**src/rtl/hazard_ctrl_if.sv**
```systemverilog
//------------------------------------------------------------------------------
// Module      : hazard_ctrl_if
// Description : Pipeline-to-hazard-unit signal bundle (stage operands, stall,
//               forwarding selects and mult/div status).
// Revision    : 1.0 - initial release
//------------------------------------------------------------------------------
`default_nettype none

interface hazard_ctrl_if;
    logic [4:0]  d_rs;
    logic [4:0]  d_rt;
    logic [1:0]  d_tuse_rs;
    logic [1:0]  d_tuse_rt;
    logic        d_is_md;
    logic [4:0]  e_a3;
    logic [4:0]  m_a3;
    logic [1:0]  e_tnew;
    logic [1:0]  m_tnew;
    logic        e_md_start;
    logic        e_md_div;
    logic        stall;
    logic        pc_en;
    logic        fd_en;
    logic        de_flush;
    logic [1:0]  fw_rs_sel;
    logic [1:0]  fw_rt_sel;
    logic        md_busy;
    logic [3:0]  md_count;
    logic [15:0] stall_cycles;

    modport master (
        output d_rs, d_rt, d_tuse_rs, d_tuse_rt, d_is_md,
        output e_a3, m_a3, e_tnew, m_tnew, e_md_start, e_md_div,
        input  stall, pc_en, fd_en, de_flush, fw_rs_sel, fw_rt_sel,
        input  md_busy, md_count, stall_cycles
    );

    modport slave (
        input  d_rs, d_rt, d_tuse_rs, d_tuse_rt, d_is_md,
        input  e_a3, m_a3, e_tnew, m_tnew, e_md_start, e_md_div,
        output stall, pc_en, fd_en, de_flush, fw_rs_sel, fw_rt_sel,
        output md_busy, md_count, stall_cycles
    );
endinterface

`default_nettype wire

```
**src/rtl/hazard_ctrl.sv**
```systemverilog
//------------------------------------------------------------------------------
// Module      : hazard_ctrl
// Description : Tuse/Tnew stall and forwarding control with mult/div busy
//               counter and a saturating stall statistic.
// Revision    : 1.0 - initial release
//------------------------------------------------------------------------------
`default_nettype none

module hazard_ctrl (
    input  wire logic   clk,
    input  wire logic   reset,
    hazard_ctrl_if.slave hz
);

    localparam logic [3:0]  C_MULT_CYCLES = 4'd5;
    localparam logic [3:0]  C_DIV_CYCLES  = 4'd10;
    localparam logic [15:0] C_STALL_MAX   = 16'hFFFF;

    logic [3:0]  r_md_count;
    logic [15:0] r_stall_cycles;

    logic w_md_busy;
    logic w_stall_rs;
    logic w_stall_rt;
    logic w_md_stall;
    logic w_stall;

    assign w_md_busy = (r_md_count != 4'd0);

    // A producer stalls the consumer only if its result arrives later than needed.
    assign w_stall_rs = (hz.d_rs != 5'd0) &&
                        (((hz.e_a3 == hz.d_rs) && (hz.e_tnew > hz.d_tuse_rs)) ||
                         ((hz.m_a3 == hz.d_rs) && (hz.m_tnew > hz.d_tuse_rs)));
    assign w_stall_rt = (hz.d_rt != 5'd0) &&
                        (((hz.e_a3 == hz.d_rt) && (hz.e_tnew > hz.d_tuse_rt)) ||
                         ((hz.m_a3 == hz.d_rt) && (hz.m_tnew > hz.d_tuse_rt)));
    assign w_md_stall = hz.d_is_md && (w_md_busy || hz.e_md_start);
    assign w_stall    = w_stall_rs || w_stall_rt || w_md_stall;

    always_comb begin
        hz.fw_rs_sel = 2'd0;
        if ((hz.d_rs != 5'd0) && (hz.e_a3 == hz.d_rs) && (hz.e_tnew == 2'd0))
            hz.fw_rs_sel = 2'd2;
        else if ((hz.d_rs != 5'd0) && (hz.m_a3 == hz.d_rs) && (hz.m_tnew == 2'd0))
            hz.fw_rs_sel = 2'd1;
    end

    always_comb begin
        hz.fw_rt_sel = 2'd0;
        if ((hz.d_rt != 5'd0) && (hz.e_a3 == hz.d_rt) && (hz.e_tnew == 2'd0))
            hz.fw_rt_sel = 2'd2;
        else if ((hz.d_rt != 5'd0) && (hz.m_a3 == hz.d_rt) && (hz.m_tnew == 2'd0))
            hz.fw_rt_sel = 2'd1;
    end

    // New issues are accepted only when idle; a start while busy is dropped.
    always_ff @(posedge clk) begin
        if (reset)
            r_md_count <= 4'd0;
        else if (hz.e_md_start && !w_md_busy)
            r_md_count <= hz.e_md_div ? C_DIV_CYCLES : C_MULT_CYCLES;
        else if (w_md_busy)
            r_md_count <= r_md_count - 4'd1;
    end

    always_ff @(posedge clk) begin
        if (reset)
            r_stall_cycles <= 16'd0;
        else if (w_stall && (r_stall_cycles != C_STALL_MAX))
            r_stall_cycles <= r_stall_cycles + 16'd1;
    end

    assign hz.stall        = w_stall;
    assign hz.pc_en        = !w_stall;
    assign hz.fd_en        = !w_stall;
    assign hz.de_flush     = w_stall;
    assign hz.md_busy      = w_md_busy;
    assign hz.md_count     = r_md_count;
    assign hz.stall_cycles = r_stall_cycles;

endmodule

`default_nettype wire

```
**src/flat_wrapper.sv**
```systemverilog
// flat-port wrapper written by rule: the top's interface ports become plain ports
module hazard_ctrl_flat 
  (clk, reset, hz_d_rs, hz_d_rt, hz_d_tuse_rs, hz_d_tuse_rt, hz_d_is_md, hz_e_a3, hz_m_a3, hz_e_tnew, hz_m_tnew, hz_e_md_start, hz_e_md_div, hz_stall, hz_pc_en, hz_fd_en, hz_de_flush, hz_fw_rs_sel, hz_fw_rt_sel, hz_md_busy, hz_md_count, hz_stall_cycles);
  hazard_ctrl_if hz_i ();
  input  wire logic clk;
  input  wire logic reset;
  input wire logic [$bits(hz_i.d_rs)-1:0] hz_d_rs;
  input wire logic [$bits(hz_i.d_rt)-1:0] hz_d_rt;
  input wire logic [$bits(hz_i.d_tuse_rs)-1:0] hz_d_tuse_rs;
  input wire logic [$bits(hz_i.d_tuse_rt)-1:0] hz_d_tuse_rt;
  input wire logic [$bits(hz_i.d_is_md)-1:0] hz_d_is_md;
  input wire logic [$bits(hz_i.e_a3)-1:0] hz_e_a3;
  input wire logic [$bits(hz_i.m_a3)-1:0] hz_m_a3;
  input wire logic [$bits(hz_i.e_tnew)-1:0] hz_e_tnew;
  input wire logic [$bits(hz_i.m_tnew)-1:0] hz_m_tnew;
  input wire logic [$bits(hz_i.e_md_start)-1:0] hz_e_md_start;
  input wire logic [$bits(hz_i.e_md_div)-1:0] hz_e_md_div;
  output wire logic [$bits(hz_i.stall)-1:0] hz_stall;
  output wire logic [$bits(hz_i.pc_en)-1:0] hz_pc_en;
  output wire logic [$bits(hz_i.fd_en)-1:0] hz_fd_en;
  output wire logic [$bits(hz_i.de_flush)-1:0] hz_de_flush;
  output wire logic [$bits(hz_i.fw_rs_sel)-1:0] hz_fw_rs_sel;
  output wire logic [$bits(hz_i.fw_rt_sel)-1:0] hz_fw_rt_sel;
  output wire logic [$bits(hz_i.md_busy)-1:0] hz_md_busy;
  output wire logic [$bits(hz_i.md_count)-1:0] hz_md_count;
  output wire logic [$bits(hz_i.stall_cycles)-1:0] hz_stall_cycles;
  assign hz_i.d_rs = hz_d_rs;
  assign hz_i.d_rt = hz_d_rt;
  assign hz_i.d_tuse_rs = hz_d_tuse_rs;
  assign hz_i.d_tuse_rt = hz_d_tuse_rt;
  assign hz_i.d_is_md = hz_d_is_md;
  assign hz_i.e_a3 = hz_e_a3;
  assign hz_i.m_a3 = hz_m_a3;
  assign hz_i.e_tnew = hz_e_tnew;
  assign hz_i.m_tnew = hz_m_tnew;
  assign hz_i.e_md_start = hz_e_md_start;
  assign hz_i.e_md_div = hz_e_md_div;
  assign hz_stall = hz_i.stall;
  assign hz_pc_en = hz_i.pc_en;
  assign hz_fd_en = hz_i.fd_en;
  assign hz_de_flush = hz_i.de_flush;
  assign hz_fw_rs_sel = hz_i.fw_rs_sel;
  assign hz_fw_rt_sel = hz_i.fw_rt_sel;
  assign hz_md_busy = hz_i.md_busy;
  assign hz_md_count = hz_i.md_count;
  assign hz_stall_cycles = hz_i.stall_cycles;
  hazard_ctrl u_core (.clk(clk), .reset(reset), .hz(hz_i));
endmodule
```
**config.mk**
```make
export PLATFORM = asap7
export DESIGN_NAME = hazard_ctrl_flat
export DESIGN_NICKNAME = d
export VERILOG_FILES = /design/src/rtl/hazard_ctrl_if.sv /design/src/rtl/hazard_ctrl.sv /design/src/flat_wrapper.sv
export SDC_FILE = /design/constraint.sdc
export NUM_CORES = 1
export LEC_CHECK = 0
export BUFFER_PORTS_ARGS = -buffer_cell BUFx2_ASAP7_75t_R
export CORE_ASPECT_RATIO = 2
export CORE_MARGIN = 1.5
export CORE_UTILIZATION = 51
export CORNER = WC
export DETAILED_ROUTE_END_ITERATION = 10
export PLACE_DENSITY = 0.81
export SYNTH_ARGS = -nofsm -noshare
export SYNTH_HDL_FRONTEND = slang
export SYNTH_SLANG_ARGS = --single-unit
```
**constraint.sdc**
```tcl
# times in ps, capacitances in fF
create_clock -name clk -period 560 [get_ports clk]
set_input_delay 56 -clock clk [delete_from_list [all_inputs] [get_ports clk]]
set_output_delay 56 -clock clk [all_outputs]
set_load 0.5 [all_outputs]
```
==> out/qor_table.md, run 1 <==
| Step | Result | Value |
|---|---|---|
| run status | Status | completed |
| sta | Pin slew with the least headroom to its limit | 129 ps |
| setup path | Worst-path maximum fanout | 11 |
| power and ir drop | Pwr Density | 3720 nW/um^2 |
| sta | Post-layout minimum cycle time | 514 ps |
| grt | Global-route wire length before repair | 801 microns |
| placement | Total of buffers placed on input and output ports | 61 |
| setup path | CP required | 504 ps |
| route | DRC Markers | 0 |
| hold path | Origin of the worst min-delay path | reset |
| logic synthesis | Mean cell area of the mapped netlist | 0.122 sq um |
| setup path | Arrival time reported for the critical path endpoint | 458 ps |
| sta | Final WS setup | 45.7 ps |
| logic synthesis | Compound-cell area share of the yosys netlist | 0.169 |
| floorplanning | Core box area | 42.6 sq um |
| setup path | CP Class | reg2out |
| power and ir drop | Maximum ir drop on the vdd rail | 1.64 mV |
| logic synthesis | Post-Synthesis Cell Area | 22.6 sq um |
| power and ir drop | Pleak | 0.331 uW |
| logic synthesis | Share of Yosys cell area claimed by the top area cell type | 0.258 |
| setup path | Critical Path End Type | output port |
| clock network | CTS max path bufs | 2 |
| hold path | Class of the tightest hold or removal check | in2reg |
| sta | Share of the clock period used by the worst path | 0.918 |
| sta | Worst-case clock skew | 8.66 ps |
| logic synthesis | Number of synthesis warnings | 1 |
| route | Average wire per cell in the routed design | 1.65 microns |
| grt | Maximum number of pins on one net before global-route repair | 19 |
| clock network | Number of gates resized after cts | 0 |
| logic synthesis | Distinct cell type count after synthesis | 35 |
| hold path | End of the worst hold path | u_core.hz.stall_cycles[15] |
| sta | Final Slew Violations | 0 |
| sta | Setup Total Neg Slack | 0 ps |
| logic synthesis | Area share of xor/xnor cells in the synthesized design | 0.150 |
| route | Number of violations reported at the end of detailed-routing iteration 0 | 40 |
| logic synthesis | Proportion of synthesized chip area in sequential cells | 0.258 |
| placement | Setup Slack @ Placement | 62.5 ps |
| sta | Worst slew margin relative to its limit | 0.598 |
| sta | Final hold vios | 0 |
| cells and area | Nets | 276 |
| logic synthesis | Proportion of synthesized flip-flops having asynchronous set or reset | 0 |
| clock network | Post-CTS Setup Repair Bufs | 0 |
| cells and area | Diode count | 0 |
| cells and area | Share of cells above drive strength 1 | 0.467 |
| grt | Combined global-route utilization of all metal layers | 0.0651 |
| clock network | Buffer type at the clock tree root | BUFx2 |
| logic synthesis | Instance count of the mapped netlist | 186 |
| logic synthesis | Largest family of logic cells by synthesized area | simple AND/OR/NAND/NOR gates |
| setup path | Worst setup SP type | flop |
| logic synthesis | Post-synthesis adder-cell area fraction | 0.00581 |
| placement | HPWL Detailed | 457 microns |
| sta | Worst-case hold slack | 17.4 ps |
| logic synthesis | Number of flip-flops and latches in the synthesized netlist | 20 |
| run | Max-cap violation count | 0 |
| logic synthesis | Simple-gate area share of the yosys netlist | 0.303 |
| grt | Aggregate global routing overflow | 0 |
| cells and area | Area added between synthesis and finish | 25.4% |
| setup path | End of the worst register-to-register path | u_core.hz.stall_cycles[8] |
| clock network | Clock-pin slew on the worst setup and hold paths | 60 ps |
| floorplanning | DIE HEIGHT | 12.4 microns |
| hold path | Hold path cells | 2 |
| cells and area | Final standard cell utilization of the core | 0.665 |
| logic synthesis | Most frequent cells after synthesis | 32 x INVx1, 20 x DFFHQNx1, 19 x XNOR2x2 |
| clock network | Clk sink count | 20 |
| route | Detail Route Antenna Nets | 0 |
| logic synthesis | Biggest area consumer among synthesized cells | DFFHQNx1 |
| sta | Achievable frequency | 1940 MHz |
| sta | Setup violation total in the final timing report | 0 |
| grt | Vias in the first global route | 1826 |
| placement | Routability congestion estimate from global placement | 0.608 |
| clock network | CTS tree | built |
| logic synthesis | Most common flop cell mapped by yosys | DFFHQNx1 |
| floorplanning | I/O Pins | 62 |
| route | Number of detailed-routing iterations run before antenna repair | 3 |
| clock network | Htree depth | 1 |
| logic synthesis | Nets in the synthesized netlist | 219 |
| sta | Setup repair after global routing missed its margin | no |
| logic synthesis | Synth area leaders | DFFHQNx1 26%, XNOR2x2 13%, INVx1 6.2% |
| floorplanning | Row cnt | 34 |
| floorplanning | Effective utilization at floorplan | 0.530 |
| setup path | Start of the worst register-to-register path | u_core.hz.stall_cycles[1] |
| setup path | Reg2Reg Depth | 7 |
| logic synthesis | Most numerous cell in the Yosys netlist | INVx1 |
| floorplanning | Width of the chip | 7.71 microns |
| floorplanning | Full die area | 95.7 sq um |
| route | Post-DR vias/cell | 5.69 |
| clock network | Clock latency reported for the late side of the worst-skew pair | 71 ps |
| clock network | Hold bufs inserted after CTS | 0 |
| setup path | Start point of the critical path | u_core.hz.md_count[0] |
| setup path | Setup slack, reg-to-reg | 52 ps |
| route | Total wire length after detailed routing | 511 microns |
| clock network | CTS buffer count | 3 |
| route | Total via count in the routed design | 1765 |
## flip-flops by register name, indices dropped and copies added (netlist names)
signal,cells
u_core.hz.md_count,4
u_core.hz.stall_cycles,16
## routing by layer
metal | vias to the layer above | wire [microns] | global-route usage | share of wire
M6 | 0 | 0 | 0 | 0
M7 | - | 0 | 0 | 0
M3 | 97 | 296 | 0.164 | 0.58
M1 | 731 | - | - | -
M2 | 908 | 131 | 0.0876 | 0.26
M5 | 0 | 32 | 0.0283 | 0.063
M4 | 29 | 51 | 0.0305 | 0.10
## cell usage in the layout (no fill, tap or decap), drive strengths merged, types with 4 or more instances in the layout
| master | count |
|---|---|
| AND2 | 8 |
| AND3 | 15 |
| AO21 | 12 |
| AOI21 | 5 |
| BUF | 64 |
| DFFHQN | 20 |
| INV | 34 |
| NAND2 | 8 |
| NOR2 | 10 |
| OA21 | 5 |
| OA211 | 4 |
| OR2 | 4 |
| OR3 | 9 |
| OR4 | 4 |
| OR5 | 4 |
| XNOR2 | 21 |
## report_power, final
part           internal (uW)  switching, uW
Sequential              38.8           3.41
Combinational           25.7           21.3
Clock                   4.97           10.9
## how the worst max path moves through the flow
stage,to,slack (ps),cells past startpoint
4_1_cts,hz_pc_en,44,7
3_5_place_dp,u_core.hz.stall_cycles[8],62,7
6_report,hz_pc_en,46,7
3_3_place_gp,u_core.hz.stall_cycles[8],66,7
2_1_floorplan,u_core.hz.stall_cycles[11],62,9
5_1_grt,hz_fd_en,25,7
## critical path, stage by stage, from the launching register on
cell and delay, ps:
DFFHQNx1 110, AND3x1 56, AND2x2 43, NAND2x1 17
AO221x1 47, OR2x2 61, INVx11 21, BUFx2 30
## area by class of cell
type,count,area (sq um)
clock buffer,3,0.219
inverter,33,1.59
multi-input combinational,124,14.2
tap,68,1.98
sequential,20,5.83
clock inverter,1,0.0729
fill,266,14.3
timing repair buffer,61,4.45
## logic make-up after synthesis
kind of cell    after synthesis
compound gates               33
fa+ha+maj                     1
flops                        20
buf+inv                      42
simple gates                 69
xor+xnor                     21
## stage by stage
stage	total power, uW	area (sq um)	instances
floorplan	81.2	22.6	186
global placement	91.1	28.0	306
detailed placement	91.3	28.0	306
CTS	106	28.3	310
global route	109	28.3	310
finish	105	28.3	310
(Power assumes the default switching activity.)
==> inputs of run 2 (changes only) <==
==> constraint.sdc (replaced) <==
# times in ps, capacitances in fF
create_clock -name clk -period 530 [get_ports clk]
set_input_delay 53 -clock clk [delete_from_list [all_inputs] [get_ports clk]]
set_output_delay 53 -clock clk [all_outputs]
set_load 1 [all_outputs]
==> run 2 against run 1 <==
Clock skew grew 0.48 ps. First-iteration DRC count is 30% lower. Global-route usage down 0.052 points. Sequential share of layout area shrank 0.21 points. Routed wire length down 1.2%.
==> out/qor_table.md, run 2 (synthesized netlist as in run 1, its figures left out) <==
| Step | Result | Value | Change |
|---|---|---|---|
| run status | Status | completed |  |
| route | Post-DR vias/cell | 5.63 | -1.1% |
| sta | Pin slew with the least headroom to its limit | 130 ps | +1.19 ps |
| sta | Final hold vios | 0 | unchanged |
| floorplanning | Effective utilization at floorplan | 0.530 | unchanged |
| grt | GR M4 Demand/Resource | 0.0292 | -0.00131 |
| cells and area | Leading cell type in the layout, fill and taps excluded | BUFx2 |  |
| clock network | CTS tree | built |  |
| route | Total wire length after detailed routing | 505 microns | -1.2% |
| cells and area | Most frequent cells in the layout | 68 x BUFx2, 32 x INVx1, 20 x DFFHQNx1 |  |
| power and ir drop | Pleak | 0.336 uW | +1.4% |
| placement | Setup Slack @ Placement | 45.6 ps | -16.9 ps |
| sta | Setup violation total in the final timing report | 0 | unchanged |
| clock network | CTS buffer count | 3 | unchanged |
| route | M2 wire length | 136 microns | +3.8% |
| setup path | Worst setup SP type | flop |  |
| placement | HPWL Detailed | 452 microns | -1.1% |
| clock network | CTS max path bufs | 2 | unchanged |
| sta | Share of the clock period used by the worst path | 0.956 |  |
| floorplanning | Row cnt | 34 | unchanged |
| floorplanning | Full die area | 95.7 sq um | unchanged |
| cells and area | Diode count | 0 | unchanged |
| floorplanning | I/O Pins | 62 | unchanged |
| sta | Setup Total Neg Slack | 0 ps | unchanged |
| clock network | Clock-pin slew on the worst setup and hold paths | 61 ps | about the same |
| route | Number of violations reported at the end of detailed-routing iteration 0 | 28 | -30% |
| clock network | Buffer type at the clock tree root | BUFx2 |  |
| grt | Vias in the first global route | 1830 | +0.22% |
| placement | Routability congestion estimate from global placement | 0.623 | +2.3% |
| route | Routed M4 length | 51 microns | unchanged |
| route | Total via count in the routed design | 1768 | +0.17% |
| route | Average wire per cell in the routed design | 1.61 microns | -2.4% |
| cells and area | Area added between synthesis and finish | 26.6% |  |
| sta | Worst slew margin relative to its limit | 0.594 | -0.00371 |
| clock network | Clock latency reported for the late side of the worst-skew pair | 72 ps | about the same |
| grt | Global-route layer with the greatest usage | M3 |  |
| setup path | CP Class | reg2out |  |
| floorplanning | Core box area | 42.6 sq um | unchanged |
| floorplanning | DIE HEIGHT | 12.4 microns | unchanged |
| grt | M2 demand-to-capacity share in global routing | 0.0857 | -0.00196 |
| setup path | CP required | 477 ps | -27 ps |
| sta | Final WS setup | 23.3 ps | -22.4 ps |
| sta | Post-layout minimum cycle time | 507 ps |  |
| route | DRC Markers | 0 | unchanged |
| run | Max-cap violation count | 0 | unchanged |
| sta | Worst-case clock skew | 9.14 ps | +0.485 ps |
| grt | Aggregate global routing overflow | 0 | unchanged |
| sta | Setup repair after global routing missed its margin | no |  |
| grt | GR Util M3 | 0.166 | +0.00192 |
| grt | Combined global-route utilization of all metal layers | 0.0646 | -0.000525 |
| placement | Total of buffers placed on input and output ports | 61 | unchanged |
| clock network | Number of gates resized after cts | 0 | unchanged |
| route | Detail Route Antenna Nets | 0 | unchanged |
| power and ir drop | Pwr Density | 4020 nW/um^2 | +8.1% |
| power and ir drop | Maximum ir drop on the vdd rail | 2.03 mV | +24% |
| grt | Global-route wire length before repair | 784 microns | -2.1% |
| route | M3 layer wire length in the routed design | 289 microns | -2.4% |
| clock network | Htree depth | 1 | unchanged |
| sta | Achievable frequency | 1970 MHz |  |
| power and ir drop | Overall power | 115 uW | +9.2% |
| setup path | Critical Path End Type | output port |  |
| cells and area | Nets | 280 | +1.4% |
| sta | Final Slew Violations | 0 | unchanged |
| grt | Maximum number of pins on one net before global-route repair | 19 | unchanged |
| cells and area | Share of cells above drive strength 1 | 0.476 | +0.00867 |
| hold path | Class of the tightest hold or removal check | in2reg |  |
| setup path | Worst-path maximum fanout | 11 | unchanged |
| setup path | Arrival time reported for the critical path endpoint | 454 ps | -5 ps |
| clock network | Clk sink count | 20 | unchanged |
| route | Number of detailed-routing iterations run before antenna repair | 4 | +1 |
| floorplanning | Width of the chip | 7.71 microns | unchanged |
| cells and area | Number of flip-flops in the largest register | 16 | unchanged |
-- run 2: cell count changes in the layout (fill, tap and decap cells not counted), sizes merged --
cell and change:
BUF +4
-- run 2: area by class of cell --
class / count / area [sq um]
multi-input cells: 124 / 14.2
fillers: 249 / 14.0
flip-flops and latches: 20 / 5.83
repair buffers: 65 / 4.74
well taps: 68 / 1.98
inverters: 33 / 1.59
clock buffers: 3 / 0.219
clock inverters: 1 / 0.0729
-- run 2: worst max-delay path, cell delays in order, from the launching register on --
cell	delay (ps)
DFFHQNx1	104
AND3x1	53
AND2x2	43
NAND2x1	18
AO221x1	48
OR2x2	61
INVx11	21
BUFx2	31
-- run 2: repair_timing --
action | 4_1_cts | 5_1_grt
setup buffers | 0 | 3
endpoints found under the setup margin | 0 | 2
hold buffers | 0 | 0
-- run 2: per-stage QoR --
stage / cell area (sq um) / util / cells / hold slack, ps
floorplan: 22.6 / - / 186 / 80.8
global placement: 28.1 / 0.659 / 307 / 84.2
detailed placement: 28.1 / 0.659 / 307 / 83.7
CTS: 28.4 / 0.666 / 311 / 12.3
global route: 28.6 / 0.671 / 314 / 11.2
finish: 28.6 / 0.671 / 314 / 13.8
-- run 2: per-layer routing --
metal  vias up  part of all wire
M1         739                 -
M2         892              0.27
M3         103              0.57
M4          34              0.10
M5           0             0.055
M6           0                 0
M7           -                 0
-- run 2: final timing paths --
| path | cells after the start | end | slack, ps | start |
|---|---|---|---|---|
| worst max-delay path | 7 | hz_pc_en | 23 | u_core.hz.md_count[1] |
| worst min-delay path | 2 | u_core.hz.stall_cycles[9] | 14 | reset |
| worst max register to register | 7 | u_core.hz.stall_cycles[8] | 43 | u_core.hz.stall_cycles[1] |
| worst min register to register | 1 | u_core.hz.stall_cycles[11] | 83 | u_core.hz.stall_cycles[11] |
-- run 2: where the power goes --
| part | total [uW] | leakage (uW) | switching [uW] | internal (uW) |
|---|---|---|---|---|
| Sequential | 44.3 | 0.0517 | 3.25 | 41.0 |
| Clock | 16.8 | 0.00389 | 11.5 | 5.24 |
| Combinational | 54.1 | 0.280 | 24.9 | 28.9 |
